==> src/rtl/nanov_reg_bridge_if.sv <==
// Bus bundle between a requester (load unit, debug, boot) and the nanoV register file bridge.
// The slave modport is the bridge; the master modport is the requester/register-file side.
interface nanov_reg_bridge_if #(
  parameter int unsigned Width = 32,
  parameter int unsigned CntW  = 5
);
  logic             start;
  logic             write_req;
  logic [Width-1:0] wdata;
  logic [3:0]       wr_dest;
  logic [3:0]       rd_src;
  logic             data_rs;
  logic [3:0]       rs1;
  logic [3:0]       rd;
  logic             wr_en;
  logic             wr_next_en;
  logic             data_rd;
  logic             data_rd_next;
  logic [Width-1:0] rdata;
  logic             busy;
  logic             done;
  logic [CntW-1:0]  phase;

  modport master (
    output start, write_req, wdata, wr_dest, rd_src, data_rs,
    input  rs1, rd, wr_en, wr_next_en, data_rd, data_rd_next, rdata, busy, done, phase
  );

  modport slave (
    input  start, write_req, wdata, wr_dest, rd_src, data_rs,
    output rs1, rd, wr_en, wr_next_en, data_rd, data_rd_next, rdata, busy, done, phase
  );
endinterface

==> src/rtl/nanov_reg_bridge.sv <==
// Parallel/serial bridge to the nanoV bit-serial register file: writes one word LSB-first
// and captures one serial read stream, always aligned to the file's free-running bit phase.
module nanov_reg_bridge #(
  parameter int unsigned Width = 32,
  parameter int unsigned CntW  = 5
) (
  input logic               clk_i,
  input logic               rst_ni,
  nanov_reg_bridge_if.slave bus
);

  localparam logic [CntW-1:0] LastPhase = CntW'(Width - 1);

  typedef enum logic [1:0] {StIdle, StWait, StXfer, StDone} state_e;

  state_e           state_q, state_d;
  logic [CntW-1:0]  phase_q;
  logic [Width-1:0] word_q;
  logic [Width-1:0] rdata_q;
  logic [3:0]       dest_q;
  logic [3:0]       src_q;
  logic             write_q;
  logic             last_bit;
  logic             capture;
  logic             xfer_we;

  assign last_bit = (phase_q == LastPhase);
  assign capture  = (state_q == StIdle) && bus.start;
  assign xfer_we  = write_q && (dest_q != 4'd0);

  always_ff @(posedge clk_i or negedge rst_ni) begin
    if (!rst_ni) begin
      state_q <= StIdle;
    end else begin
      state_q <= state_d;
    end
  end

  always_comb begin
    state_d = state_q;
    unique case (state_q)
      StIdle: if (bus.start) state_d = last_bit ? StXfer : StWait;
      StWait: if (last_bit) state_d = StXfer;
      StXfer: if (last_bit) state_d = StDone;
      StDone: state_d = StIdle;
    endcase
  end

  // Write word shifts out LSB-first with zeros behind it, so word_q[1] is the look-ahead bit.
  always_ff @(posedge clk_i or negedge rst_ni) begin
    if (!rst_ni) begin
      phase_q <= '0;
      word_q  <= '0;
      rdata_q <= '0;
      dest_q  <= '0;
      src_q   <= '0;
      write_q <= 1'b0;
    end else begin
      phase_q <= last_bit ? '0 : phase_q + CntW'(1);
      if (capture) begin
        word_q  <= bus.wdata;
        dest_q  <= bus.wr_dest;
        src_q   <= bus.rd_src;
        write_q <= bus.write_req;
      end else if (state_q == StXfer) begin
        word_q  <= word_q >> 1;
        rdata_q <= {bus.data_rs, rdata_q[Width-1:1]};
      end
    end
  end

  always_comb begin
    bus.rs1          = 4'd0;
    bus.rd           = 4'd0;
    bus.wr_en        = 1'b0;
    bus.wr_next_en   = 1'b0;
    bus.data_rd      = 1'b0;
    bus.data_rd_next = 1'b0;
    bus.busy         = 1'b0;
    bus.done         = 1'b0;
    bus.rdata        = rdata_q;
    bus.phase        = phase_q;
    unique case (state_q)
      StIdle: ;
      StWait: begin
        bus.busy = 1'b1;
        bus.rs1  = src_q;
        bus.rd   = dest_q;
      end
      StXfer: begin
        bus.busy         = 1'b1;
        bus.rs1          = src_q;
        bus.rd           = dest_q;
        bus.data_rd      = word_q[0];
        bus.data_rd_next = last_bit ? 1'b0 : word_q[1];
        bus.wr_en        = xfer_we;
        bus.wr_next_en   = xfer_we && !last_bit;
      end
      StDone: bus.done = 1'b1;
    endcase
  end

endmodule

==> src/flat_wrapper.sv <==
// flat-port wrapper written by rule: the top's interface ports become plain ports
module nanov_reg_bridge_flat 
#(
  parameter int unsigned Width = 32,
  parameter int unsigned CntW  = 5
)
  (clk_i, rst_ni, bus_start, bus_write_req, bus_wdata, bus_wr_dest, bus_rd_src, bus_data_rs, bus_rs1, bus_rd, bus_wr_en, bus_wr_next_en, bus_data_rd, bus_data_rd_next, bus_rdata, bus_busy, bus_done, bus_phase);
  nanov_reg_bridge_if #(.Width(Width), .CntW(CntW)) bus_i ();
  input logic clk_i;
  input logic rst_ni;
  input wire logic [$bits(bus_i.start)-1:0] bus_start;
  input wire logic [$bits(bus_i.write_req)-1:0] bus_write_req;
  input wire logic [$bits(bus_i.wdata)-1:0] bus_wdata;
  input wire logic [$bits(bus_i.wr_dest)-1:0] bus_wr_dest;
  input wire logic [$bits(bus_i.rd_src)-1:0] bus_rd_src;
  input wire logic [$bits(bus_i.data_rs)-1:0] bus_data_rs;
  output wire logic [$bits(bus_i.rs1)-1:0] bus_rs1;
  output wire logic [$bits(bus_i.rd)-1:0] bus_rd;
  output wire logic [$bits(bus_i.wr_en)-1:0] bus_wr_en;
  output wire logic [$bits(bus_i.wr_next_en)-1:0] bus_wr_next_en;
  output wire logic [$bits(bus_i.data_rd)-1:0] bus_data_rd;
  output wire logic [$bits(bus_i.data_rd_next)-1:0] bus_data_rd_next;
  output wire logic [$bits(bus_i.rdata)-1:0] bus_rdata;
  output wire logic [$bits(bus_i.busy)-1:0] bus_busy;
  output wire logic [$bits(bus_i.done)-1:0] bus_done;
  output wire logic [$bits(bus_i.phase)-1:0] bus_phase;
  assign bus_i.start = bus_start;
  assign bus_i.write_req = bus_write_req;
  assign bus_i.wdata = bus_wdata;
  assign bus_i.wr_dest = bus_wr_dest;
  assign bus_i.rd_src = bus_rd_src;
  assign bus_i.data_rs = bus_data_rs;
  assign bus_rs1 = bus_i.rs1;
  assign bus_rd = bus_i.rd;
  assign bus_wr_en = bus_i.wr_en;
  assign bus_wr_next_en = bus_i.wr_next_en;
  assign bus_data_rd = bus_i.data_rd;
  assign bus_data_rd_next = bus_i.data_rd_next;
  assign bus_rdata = bus_i.rdata;
  assign bus_busy = bus_i.busy;
  assign bus_done = bus_i.done;
  assign bus_phase = bus_i.phase;
  nanov_reg_bridge #(.Width(Width), .CntW(CntW)) u_core (.clk_i(clk_i), .rst_ni(rst_ni), .bus(bus_i));
endmodule
==> config.mk <==
export PLATFORM = ihp-sg13g2
export DESIGN_NAME = nanov_reg_bridge_flat
export DESIGN_NICKNAME = d
export VERILOG_FILES = /design/src/rtl/nanov_reg_bridge_if.sv /design/src/rtl/nanov_reg_bridge.sv /design/src/flat_wrapper.sv
export SDC_FILE = /design/constraint.sdc
export NUM_CORES = 1
export LEC_CHECK = 0
export BUFFER_PORTS_ARGS = -buffer_cell sg13g2_buf_4
export CORE_MARGIN = 25
export CORE_UTILIZATION = 30
export DETAILED_ROUTE_END_ITERATION = 7
export HOLD_SLACK_MARGIN = 0.12
export SLEW_MARGIN = 20
export SYNTH_ARGS = -nofsm -noshare
export SYNTH_HDL_FRONTEND = slang
export SYNTH_SLANG_ARGS = --single-unit
export TNS_END_PERCENT = 30
==> constraint.sdc <==
create_clock -name clk_i -period 0.8 [get_ports clk_i]
set_input_delay 0.12 -clock clk_i [delete_from_list [all_inputs] [get_ports clk_i]]
set_output_delay 0.12 -clock clk_i [all_outputs]
set_load 0.03 [all_outputs]
==> results, run 1 <==
- The summed area of non-filler cells in the final layout is 10700 sq um.
- The synthesized netlist devotes 5.98% of its cell area to compound gates.
- Summing the areas of all and, or, nand and nor instances in the mapped netlist gives 12.5% of the synthesized area.
- The die is 194 um wide.
- TritonCTS built the clock tree.
- The proportion of synthesized chip area in sequential cells is 63.2%.
- Using the TritonRoute via totals, the vias-per-cell ratio works out to around 5.5.
- By startpoint and endpoint, the worst setup path is classified as reg -> out.
- The area enclosed by the die boundary is roughly 38000 sq um.
- The final reports fail on max-fanout violations, negative setup slack.
- TritonCTS created 17 clock buffers.
- The floorplan die height is 194 um.
- In the final layout, the share of cells above drive strength 1 is a little under half.
- After synthesis the cells add up to 6210 sq um.
- The routed layout has 2736 vias.
- Synthesis inferred 80 register bits.
- The maximum clock frequency is 855 MHz.
- The flow inserted 0 tap cells.
- Hold is met by 0.140 ns.
- The max-fanout violation count came to 1.
- Counting every net in the synthesized netlist gives 314.
- Setup repair after global routing could not meet its margin everywhere.
- The worst-path maximum fanout is 3.
- By area, the combinational part of the netlist is dominated by simple AND/OR/NAND/NOR gates.
- The count of different cell masters after synthesis is 24.
- Routability-driven placement finished with a final weighted congestion of approximately 0.50.
- For the finished layout, the period the worst path requires is ~1.2 ns.
- The initial cell density of the core is 31.0%.
- Among cell families on the critical path, the largest total delay comes from simple AND/OR/NAND/NOR gates.
- Leaving out fill and tap cells, the most frequent cell in the layout is sg13g2_buf_8.
- The number of cells on the worst reg-to-reg path is 8.
- Fill cells in the final layout number 1021.
- For this run, the slowest stage of the critical path takes 0.20 ns.
- The number of antenna violations at the first check in global routing is 0.
- During placement, the flow inserted port buffers numbering 95.
- The signal on the critical path passes through nand4_1 > or2_1 > and3_2 > buf_8.
- Setup violations remaining at the end of the flow were counted as 90.
- The number of global-route vias before repair came to 3021.
- The longest clock path from root to sink contains 2 buffers.
- The overflow left after global routing is 0.
- The flow ran to the end, but the final reports show violations.
- The maximum ir drop on the vdd rail is roughly 11000 uV.
- The startpoint identified for the worst register-to-register timing path is u_core.state_q[1]$_DFFE_PN0P_.
- In this run the remaining antenna-violating nets after routing total 0.
- The hold violation count in the final report was 0.
- The synthesized-area fraction occupied by xor and xnor cells is 1.17%.
- Global routing used 5.13% of the available tracks.
- The tool flagged a number of max-cap violations equal to 0.
- STA puts the critical path data arrival time at roughly 1.1 ns.
- The worst-case headroom to the max-slew limit is 91.2%.
- The antenna cell count is 0.
- After layout, the worst setup slack is -0.369 ns.
- The first-pass GRT wire length is 21200 um.
- The worst setup path is launched from a flip-flop.
- STA classifies the critical path endpoint as an output port.
- At the worst endpoint, the required time is 0.68 ns.
- The detailed-route DRC error count is 0.
- The cell count after synthesis came out at 269.
- The number of placed I/O pins is 96.
- Summing internal, switching and leakage power gives 11400 uW.
- The worst reg2reg path endpoint is u_core.bus.rdata[7]$_DFFE_PN0P_.
- From synthesis to final layout, the design area changed by 72.4%.
- The fraction of the cycle the final worst path needs is 146%.
- The first detailed-routing pass ran for 4 iterations.
- For the final routed database, the setup TNS stands at -18.45 ns.
- The clock sink total is 80.
- In the layout the commonest cells are sg13g2_buf_8 (64), sg13g2_buf_4 (63), sg13g2_dfrbpq_1 (62), sg13g2_dlygate4sd3_1 (43), sg13g2_mux2_1 (42).
- After clock tree synthesis, the clock-pin slew on the worst setup and hold paths is roughly 0.030 ns.
- The final routed wirelength across all metal layers is 14100 um.
- Prior to clock tree synthesis, the placed netlist has a worst setup slack of -0.117 ns.
- The buffer cell driving the clock tree root is sg13g2_buf_8.
- The actual transition at the worst max-transition pin is 0.220 ns.
- The slack of the worst reg-to-reg path is -0.24 ns.
- The worst path buffer plus inverter count is 1.
- On the critical path, the stage with the largest delay is an instance of sg13g2_dfrbpq_2.
- The total power divided by cell area is 1070 nW/um^2.
- The mean instance size in the synthesized netlist is 23.1 sq um.
- The number of H-tree levels is 4.
- The number of max-slew violations in the final report is 0.
- Summed over all cells, the static leakage comes to 0.722 uW.
- The HPWL after detailed placement is 10000 um.
- The source-to-sink clock delay at the later pin of the worst-skew pair is 0.30 ns.
- The worst clock skew is 0.00982 ns.
- The count of standard-cell rows is 37.
- The proportion of synthesized area in mux cells is between 10% and 20%.
- The final layout net count is around 530.
- Summing all placed instances gives a cell area of 8200 sq um.
- After detailed routing, the average wire length per cell comes to 28.1 um.
- Entering global routing, the biggest net connects 17 pins.
- The path class of the tightest hold or removal check is in -> async.
- After the first detailed-routing iteration, the DRC count stood at 126.
- The area of the placeable core is 20000 sq um.
- The number of warnings printed during yosys synthesis is 1.
worst max-delay path by stage:
stage                                 endpoint                          start  slack (ns)  cells past startpoint
6_report                      bus_data_rd_next  u_core.bus.phase[0]$_DFF_PN0_       -0.37                      4
5_1_grt                       bus_data_rd_next  u_core.bus.phase[0]$_DFF_PN0_       -0.44                      4
4_1_cts                              bus_rd[2]  u_core.state_q[1]$_DFFE_PN0P_       -0.35                      5
3_5_place_dp   u_core.bus.rdata[7]$_DFFE_PN0P_  u_core.state_q[1]$_DFFE_PN0P_       -0.12                      4
3_3_place_gp                    bus_wr_next_en  u_core.state_q[1]$_DFFE_PN0P_       -0.10                      6
2_1_floorplan                   bus_wr_next_en  u_core.state_q[1]$_DFFE_PN0P_       -0.17                      6
worst register-to-register path, stage by stage (launching register included):
cell and delay, ns:
sg13g2_dfrbpq_2 0.20, sg13g2_nor2b_2 0.13, sg13g2_buf_1 0.08, sg13g2_buf_1 0.06, sg13g2_buf_2 0.07, sg13g2_buf_8 0.08
sg13g2_buf_16 0.07, sg13g2_buf_16 0.07, sg13g2_mux2_1 0.16
layout make-up:
class / count / area (sq um) / area share (%)
sequential: 80 / 3950 / 36.9
timing repair buffer: 217 / 3860 / 36.1
multi-input combinational: 169 / 2010 / 18.8
clock buffer: 32 / 858 / 8.02
inverter: 4 / 21.8 / 0.203
cell usage after synthesis:
cell	instances	area, sq um
sg13g2_buf_2	4	36.3
sg13g2_a21oi_1	2	18.1
sg13g2_a22oi_1	30	325
sg13g2_nor2b_2	1	12.7
sg13g2_nor2b_1	2	18.1
sg13g2_buf_8	8	189
sg13g2_nand2_1	39	283
sg13g2_nand4_1	1	10.9
sg13g2_inv_1	4	21.8
sg13g2_nand2_2	25	272
sg13g2_xor2_1	2	29.0
sg13g2_nor4_1	1	10.9
sg13g2_o21ai_1	3	27.2
sg13g2_buf_4	4	58.1
sg13g2_xnor2_1	3	43.5
sg13g2_and3_1	1	12.7
sg13g2_and2_1	11	99.8
sg13g2_dfrbpq_1	80	3920
sg13g2_nand3_1	1	9.07
sg13g2_nand2b_1	1	9.07
sg13g2_nor2_2	1	10.9
sg13g2_nor3_1	1	9.07
sg13g2_mux2_1	42	762
sg13g2_or2_1	2	18.1
report_power, final:
part | switching (uW) | internal, uW
clock network | 1370 | 3200
registers | 146 | 5720
logic | 354 | 615
total | 1870 | 9530
per-layer routing:
| layer | routed length [um] | up-vias | part of all wire (%) | GRT usage [%] |
|---|---|---|---|---|
| Metal5 | 0 | - | 0 | 0 |
| Metal4 | 232 | 0 | 1.6 | 0 |
| Metal3 | 6040 | 37 | 43 | 8.10 |
| Metal2 | 7860 | 1249 | 56 | 13.0 |
| Metal1 | - | 1450 | - | - |
cells by family (layout without fill, tap and decap cells):
family | count (synthesis) | count (layout)
simple gates | 87 | 87
flops | 80 | 80
mux | 42 | 42
compound gates | 35 | 35
buf+inv | 20 | 253
xor+xnor | 5 | 5
sequential cells by signal, indices dropped and copies added, names as in the netlist:
name / count
u_core.state_q: 2
u_core.word_q: 32
u_core.bus.rdata: 32
u_core.write_q: 1
u_core.bus.phase: 5
u_core.src_q: 4
u_core.dest_q: 4
per-stage QoR:
step	util [%]	instances
after floorplan	-	269
after global placement	40.9	405
after detailed placement	41.0	406
after CTS	52.2	508
after global routing	53.5	502
final	53.5	502
timing repair:
action,4_1_cts,5_1_grt
gates resized for setup,51,45
hold endpoints to repair,43,0
setup buffers,30,2
hold buffers,43,0
pin swaps,34,16
endpoints found under the setup margin,91,114
Note: power is estimated with default switching activity, not from simulation.
==> inputs of run 2 (changes only) <==
Settings changed: CORE_UTILIZATION 30 to 48, PLACE_DENSITY from default to 0.78.
==> results, run 2 (synthesis gave the netlist of run 1 again) <==
- The area of the placeable core is 12400 sq um (-38%).
- The overflow left after global routing came to 0 (unchanged).
- The inserted tap cell count is 0 (unchanged).
- The number of port buffers is 95 (unchanged).
- The number of fillers in the final layout is 340 (-67%).
- The total area of sequential cells is 3990 sq um (+0.92%).
- The maximum clock frequency is 810 MHz (-5.3%).
- The area enclosed by the die boundary is 26800 sq um (-29%).
- The buffer cell driving the clock tree root is sg13g2_buf_4.
- The power share of the sequential group is 60.5% (+9.1 points).
- The standby leakage power is 0.263 uW (-64%).
- The maximum ir drop on the vdd rail is 14400 uV (+31%).
- The number of optimization iterations in the first detailed-route pass is 4 (unchanged).
- The worst setup path is launched from a flip-flop.
- The pin count of the biggest net entering global routing came to 17 (unchanged).
- The antenna cell count is 0 (unchanged).
- The actual transition at the worst max-transition pin is 0.241 ns (+0.0209 ns).
- The first-pass GRT wire length came to 22100 um (+4.3%).
- The number of failing setup endpoints in the final timing report is 134 (+49%).
- The number of max-slew violations in the final report was 0 (unchanged).
- The design internal power was 8100 uW (-15%).
- The net switching power is 1650 uW (-12%).
- The number of standard cells in the final layout excluding fillers is 501 (-0.20%).
- The ratio of cells with drive above 1 in the final layout is 50.3% (+5.3 points).
- The max-fanout violation count was 1 (unchanged).
- The setup path with the least slack is of type reg -> out.
- The routability-driven placement congestion ratio is 0.541 (+7.3%).
- The commonest non-fill, non-tap cell in the layout is sg13g2_buf_8.
- The post-CTS clock slew at the launch and capture registers of the worst setup and hold paths came to 0.04 ns (about the same).
- The fraction of the cycle the final worst path needs is 154% (+8.1 points).
- The clock sink total is 80 (unchanged).
- The min-delay analysis places its worst path in the category in -> reg.
- The maximum root-to-sink buffer count was 2 (unchanged).
- The data arrival time of the critical path is 1.11 ns (+0.06 ns).
- The detail-routed net length per standard cell came to 31.1 um (+10%).
- The number of global-route vias before repair is 3033 (+0.40%).
- The number of clock buffers inserted by TritonCTS is 17 (unchanged).
- The hold violation count in the final report is 0 (unchanged).
- STA classifies the critical path endpoint as an output port.
- The worst hold margin is 0.210 ns (+0.0700 ns).
- Setup repair after global routing could not meet its margin everywhere.
- The number of antenna violations at the first check in global routing came to 0 (unchanged).
- The source-to-sink clock delay at the later pin of the worst-skew pair came to 0.33 ns (+0.03 ns).
- The count of maximum capacitance violations came to 0 (unchanged).
- The width of the die is 164 um (-16%).
- The multi-input logic area is 2030 sq um (+0.99%).
- The area added between synthesis and finish came to 72.6% (about the same).
- The top cell types in the final layout, fill and taps aside, are sg13g2_buf_8 (88), sg13g2_buf_4 (48), sg13g2_dlygate4sd3_1 (45), sg13g2_mux2_1 (42), sg13g2_dfrbpq_1 (42).
- The combinational fraction of design power is 10.6% (+2.1 points).
- The number of routed nets with antenna violations is 0 (unchanged).
- The worst-case setup margin in the final layout is -0.434 ns (-0.0652 ns).
- The detailed-route DRC error count is 0 (unchanged).
- The final critical path time including I/O delays and setup is 1.23 ns (+0.0652 ns).
- The run finished, with violations left.
- The worst-path maximum fanout came to 3 (unchanged).
- The final reports fail on max-fanout violations, negative setup slack.
- The total power divided by cell area was 910 nW/um^2 (-15%).
- The via count is 2907 (+6.3%).
- The initial cell density of the core is 50.2% (+19 points).
- The floorplan die height came to 164 um (-16%).
- The share of total power in the clock network is 28.9% (-11 points).
- The required time at the endpoint of the critical path is 0.68 ns (about the same).
- The per-cell via count in the routed design is 5.80 (+6.5%).
- The switching share of power is 16.9% (+0.51 points).
- The post-detailed-placement half-perimeter wirelength is 9980 um (-0.31%).
- The final total negative setup slack is -17.45 ns (+1.00 ns).
- The number of H-tree levels was 4 (unchanged).
- The number of design-rule violations left by the first detailed-router iteration is 157 (+25%).
- TritonCTS built the clock tree.
- The worst slack at placement is -0.285 ns (-0.169 ns).
- The worst clock skew is 0.00349 ns (-0.00634 ns).
- The number of placed I/O pins is 96 (unchanged).
- The final routed wirelength across all metal layers is 15600 um (+10%).
- The final layout net count was 533 (-0.19%).
- The total global-route track usage was 7.62% (+2.5 points).
- The placed cell count is 412 (+1.5%).
- The count of standard-cell rows came to 29 (-22%).
- The worst-case headroom to the max-slew limit was 90.4% (-0.83 points).
## run 2: per-layer routing
layer	share of wire (%)	wire, um	global-route usage (%)	vias up
Metal1	-	-	-	1457
Metal4	3.2	491	0.137	3
Metal3	42	6460	11.1	79
Metal2	55	8590	20.3	1368
Metal5	0.11	17	0	-
## run 2: through the flow
step                      util [%]  cell area (sq um)  power, uW
final                         86.6              10700       9740
after global routing          86.6              10700      10000
after CTS                     81.5              10100       9650
after detailed placement      66.3               8200       6620
after global placement        66.2               8180       6590
after floorplan                  -               6260       6160
## run 2: critical path, stage by stage, from the launching register on
cell	delay, ns
sg13g2_dfrbpq_2	0.19
sg13g2_nor2b_2	0.13
sg13g2_buf_2	0.11
sg13g2_nand2_2	0.06
sg13g2_nor2_2	0.08
sg13g2_and2_2	0.12
sg13g2_buf_8	0.08
## run 2: worst paths after layout
path / from / end / slack [ns] / cells after the start
worst min-delay path: bus_start / u_core.word_q[23]$_DFFE_PN0P_ / 0.21 / 6
max in group asynchronous: rst_ni / u_core.bus.rdata[17]$_DFFE_PN0P_ / -0.15 / 5
worst max-delay path: u_core.state_q[1]$_DFFE_PN0P_ / bus_wr_next_en / -0.43 / 6
worst max register to register: u_core.state_q[1]$_DFFE_PN0P_ / u_core.bus.rdata[4]$_DFFE_PN0P_ / -0.20 / 7
min in group asynchronous: rst_ni / u_core.word_q[29]$_DFFE_PN0P_ / 0.51 / 3
worst min register to register: u_core.word_q[3]$_DFFE_PN0P_ / u_core.word_q[3]$_DFFE_PN0P_ / 0.29 / 2
## run 2: what timing repair did
action | 4_1_cts | 5_1_grt
endpoints found under the setup margin | 104 | 166
gates resized for setup | 74 | 81
setup buffers | 7 | 6
pin swaps | 22 | 21
endpoints found under the hold margin | 61 | 20
hold buffers | 44 | 2
## run 2: power by group through the flow
stage	Sequential [uW]	Combinational (uW)	Clock, uW
after floorplan	5910	251	0
after global placement	5870	715	0
after detailed placement	5880	738	0
after CTS	5850	971	2830
after global routing	5920	1090	3030
final	5900	1030	2810
## run 2: cell type report
type                            instances  share of cell area, %
Clock buffer                           32                   4.68
Timing Repair Buffer                  216                   38.9
Sequential cell                        80                   37.2
Inverter                                4                  0.203
Multi-Input combinational cell        169                   18.9
==> inputs of run 3 (changes only) <==
Clock period 0.8 ns to 1 ns, I/O delays scaled along.
==> results, run 3 (synthesis gave the netlist of run 1 again) <==
- The flow ran to the end, but the final reports show violations.
- The final reports fail on max-fanout violations, negative setup slack.
- The overflow left after global routing was 0 (unchanged).
- The first-pass GRT wire length came to 20200 um (-8.6%).
- The number of cells on the worst reg-to-reg path is 6 (-1).
- The final routed wirelength across all metal layers is 13600 um (-13%).
- The data arrival time of the critical path was 1.06 ns (-0.05 ns).
- The detailed router used layers up to and including Metal4.
- The area of the placeable core is 12400 sq um (unchanged).
- The Metal2 layer wirelength in the final routing is 7200 um (-16%).
- Clock tree synthesis selected as its root buffer the cell sg13g2_buf_4.
- The count of standard-cell rows is 29 (unchanged).
- The fraction of the cycle the final worst path needs is 121%.
- The via count is 2682 (-7.7%).
- The slack of the worst reg-to-reg path is 0.01 ns (+0.21 ns).
- The amount of wire on Metal4 after detailed routing is 388 um (-21%).
- The pin count of the biggest net entering global routing was 17 (unchanged).
- On the critical path the largest part of the delay comes from buffers and inverters.
- The detail-routed net length per standard cell was 28.2 um (-9.1%).
- The maximum ir drop on the vdd rail was 11700 uV (-19%).
- The number of optimization iterations in the first detailed-route pass is 4 (unchanged).
- The final core area utilization is 75.9% (-11 points).
- From synthesis to final layout, the design area changed by 51.2%.
- The top cell types in the final layout, fill and taps aside, are sg13g2_buf_4 (84), sg13g2_dfrbpq_1 (76), sg13g2_buf_8 (44), sg13g2_dlygate4sd3_1 (43), sg13g2_mux2_1 (42).
- The actual transition at the worst max-transition pin is 0.193 ns (-0.0481 ns).
- The slowest stage of the critical path is the sg13g2_dfrbpq_2 cell.
- The wire length on Metal3 was 5990 um (-7.2%).
- The summed area of non-filler cells in the final layout is 9380 sq um (-12%).
- The number of standard cells in the final layout excluding fillers was 481 (-4.0%).
- STA classifies the critical path startpoint as a flip-flop.
- The total stage count of the critical path is 4 (-2).
- The ratio of cells with drive above 1 in the final layout is 39.7% (-11 points).
- The number of antenna violations at the first check in global routing was 0 (unchanged).
- The worst clock skew is 0.00635 ns (+0.00286 ns).
- The worst-case headroom to the max-slew limit is 92.3% (+1.9 points).
- The required time at the endpoint of the critical path is 0.85 ns (+0.17 ns).
- The path class of the tightest hold or removal check is in -> reg.
- Walking the worst path, the cells encountered are xor2_1 > buf_4 > and2_1 > buf_8.
- The number of global-route vias before repair is 2881 (-5.0%).
- TritonCTS built the clock tree.
- The width of the die came to 164 um (unchanged).
- The area enclosed by the die boundary is 26800 sq um (unchanged).
- The worst slack at placement is -0.00150 ns (+0.284 ns).
- In this run the worst setup path begins at u_core.state_q[0]$_DFFE_PN0P_.
- The worst reg2reg path endpoint is u_core.bus.rdata[17]$_DFFE_PN0P_.
- The source-to-sink clock delay at the later pin of the worst-skew pair is 0.34 ns (about the same).
- The number of placed I/O pins is 96 (unchanged).
- The worst register-to-register path begins at u_core.state_q[1]$_DFFE_PN0P_.
- The worst-case setup margin in the final layout is -0.208 ns (+0.226 ns).
- The clock sink total is 80 (unchanged).
- The worst hold path stage count is 4 (-2).
- The max-fanout violation count is 1 (unchanged).
- Timing would allow up to 828 MHz.
- The routability-driven placement congestion ratio was 0.529 (-2.2%).
- The setup path with the least slack is of type reg -> out.
- The standby leakage power is 0.295 uW (+12%).
- The floorplan die height is 164 um (unchanged).
- The count of maximum capacitance violations is 0 (unchanged).
- The post-detailed-placement half-perimeter wirelength is 9620 um (-3.6%).
- The number of failing setup endpoints in the final timing report was 14 (-90%).
- The total placed instance area is 7760 sq um (-5.4%).
- The number of port buffers is 95 (unchanged).
- The detailed-route DRC error count was 0 (unchanged).
- The post-CTS clock slew at the launch and capture registers of the worst setup and hold paths is 0.03 ns (about the same).
- The number of design-rule violations left by the first detailed-router iteration is 148 (-5.7%).
- The antenna cell count is 0 (unchanged).
- The number of H-tree levels is 4 (unchanged).
- The smallest clock period supported by the final layout is computed as between 1 and 1.5 ns.
- The nature of the critical path endpoint is an output port.
- The number of max-slew violations in the final report was 0 (unchanged).
- The per-cell via count in the routed design is 5.58 (-3.9%).
- The inserted tap cell count was 0 (unchanged).
- The peak per-stage delay on the critical path is 0.20 ns (about the same).
- The number of routed nets with antenna violations is 0 (unchanged).
- The worst path buffer plus inverter count is 2 (unchanged).
- The final layout net count is 513 (-3.8%).
- Setup repair after global routing could not meet its margin everywhere.
- The initial cell density of the core is 50.2% (unchanged).
- The worst-path maximum fanout came to 8 (+5).
- The total power divided by cell area is 811 nW/um^2 (-11%).
- The number of clock buffers inserted by TritonCTS came to 17 (unchanged).
- The maximum root-to-sink buffer count is 2 (unchanged).
- The total global-route track usage is 6.92% (-0.70 points).
- The placed cell count came to 392 (-4.9%).
- The hold violation count in the final report is 0 (unchanged).
- The commonest non-fill, non-tap cell in the layout is sg13g2_buf_4.
- The capturing element of the worst setup path is bus_rd[3].
## run 3: worst min-delay path by stage
stage | startpoint | endpoint | slack [ns]
finish | bus_start | u_core.state_q[0]$_DFFE_PN0P_ | 0.18
global route | bus_start | u_core.state_q[0]$_DFFE_PN0P_ | 0.19
CTS | bus_start | u_core.state_q[0]$_DFFE_PN0P_ | 0.14
detailed placement | u_core.word_q[17]$_DFFE_PN0P_ | u_core.word_q[17]$_DFFE_PN0P_ | 0.28
global placement | u_core.word_q[25]$_DFFE_PN0P_ | u_core.word_q[25]$_DFFE_PN0P_ | 0.28
floorplan | rst_ni | u_core.bus.phase[0]$_DFF_PN0_ | 0.25
## run 3: routing by layer
layer	vias to the layer above	GRT usage (%)
Metal1	1405	-
Metal2	1224	17.1
Metal3	53	10.9
Metal4	0	0.445
Metal5	-	0
## run 3: through the flow
stage	hold slack, ns	TNS [ns]	power [uW]
3_5_place_dp	0.280	-0.00150	5260
6_report	0.181	-2.21	7610
2_1_floorplan	0.246	-0.0316	4920
3_3_place_gp	0.277	0	5250
5_1_grt	0.186	-3.28	7860
4_1_cts	0.136	-2.32	7620
## run 3: repair_timing
action                                 CTS  global route
resized for setup                       24            34
hold buffers                            43             0
setup endpoints to repair               15            62
setup buffers                           10             8
cloned                                   0             0
endpoints found under the hold margin   44             0
pin swaps                               12            10
## run 3: cell type report
type	count	area [sq um]
fill	453	2980
clock buffer	32	501
sequential	80	3930
timing repair buffer	196	2920
inverter	4	21.8
multi-input combinational	169	2020
## run 3: worst reg2reg max path: stages, from the launching register on
cell,delay [ns]
sg13g2_dfrbpq_2,0.20
sg13g2_nor2b_2,0.15
sg13g2_buf_2,0.10
sg13g2_buf_2,0.07
sg13g2_buf_8,0.09
sg13g2_buf_2,0.10
sg13g2_mux2_1,0.16
## run 3: report_power, final
group	internal [uW]	switching, uW
clock	1370	843
sequential	4550	113
combinational	433	293
total	6360	1250
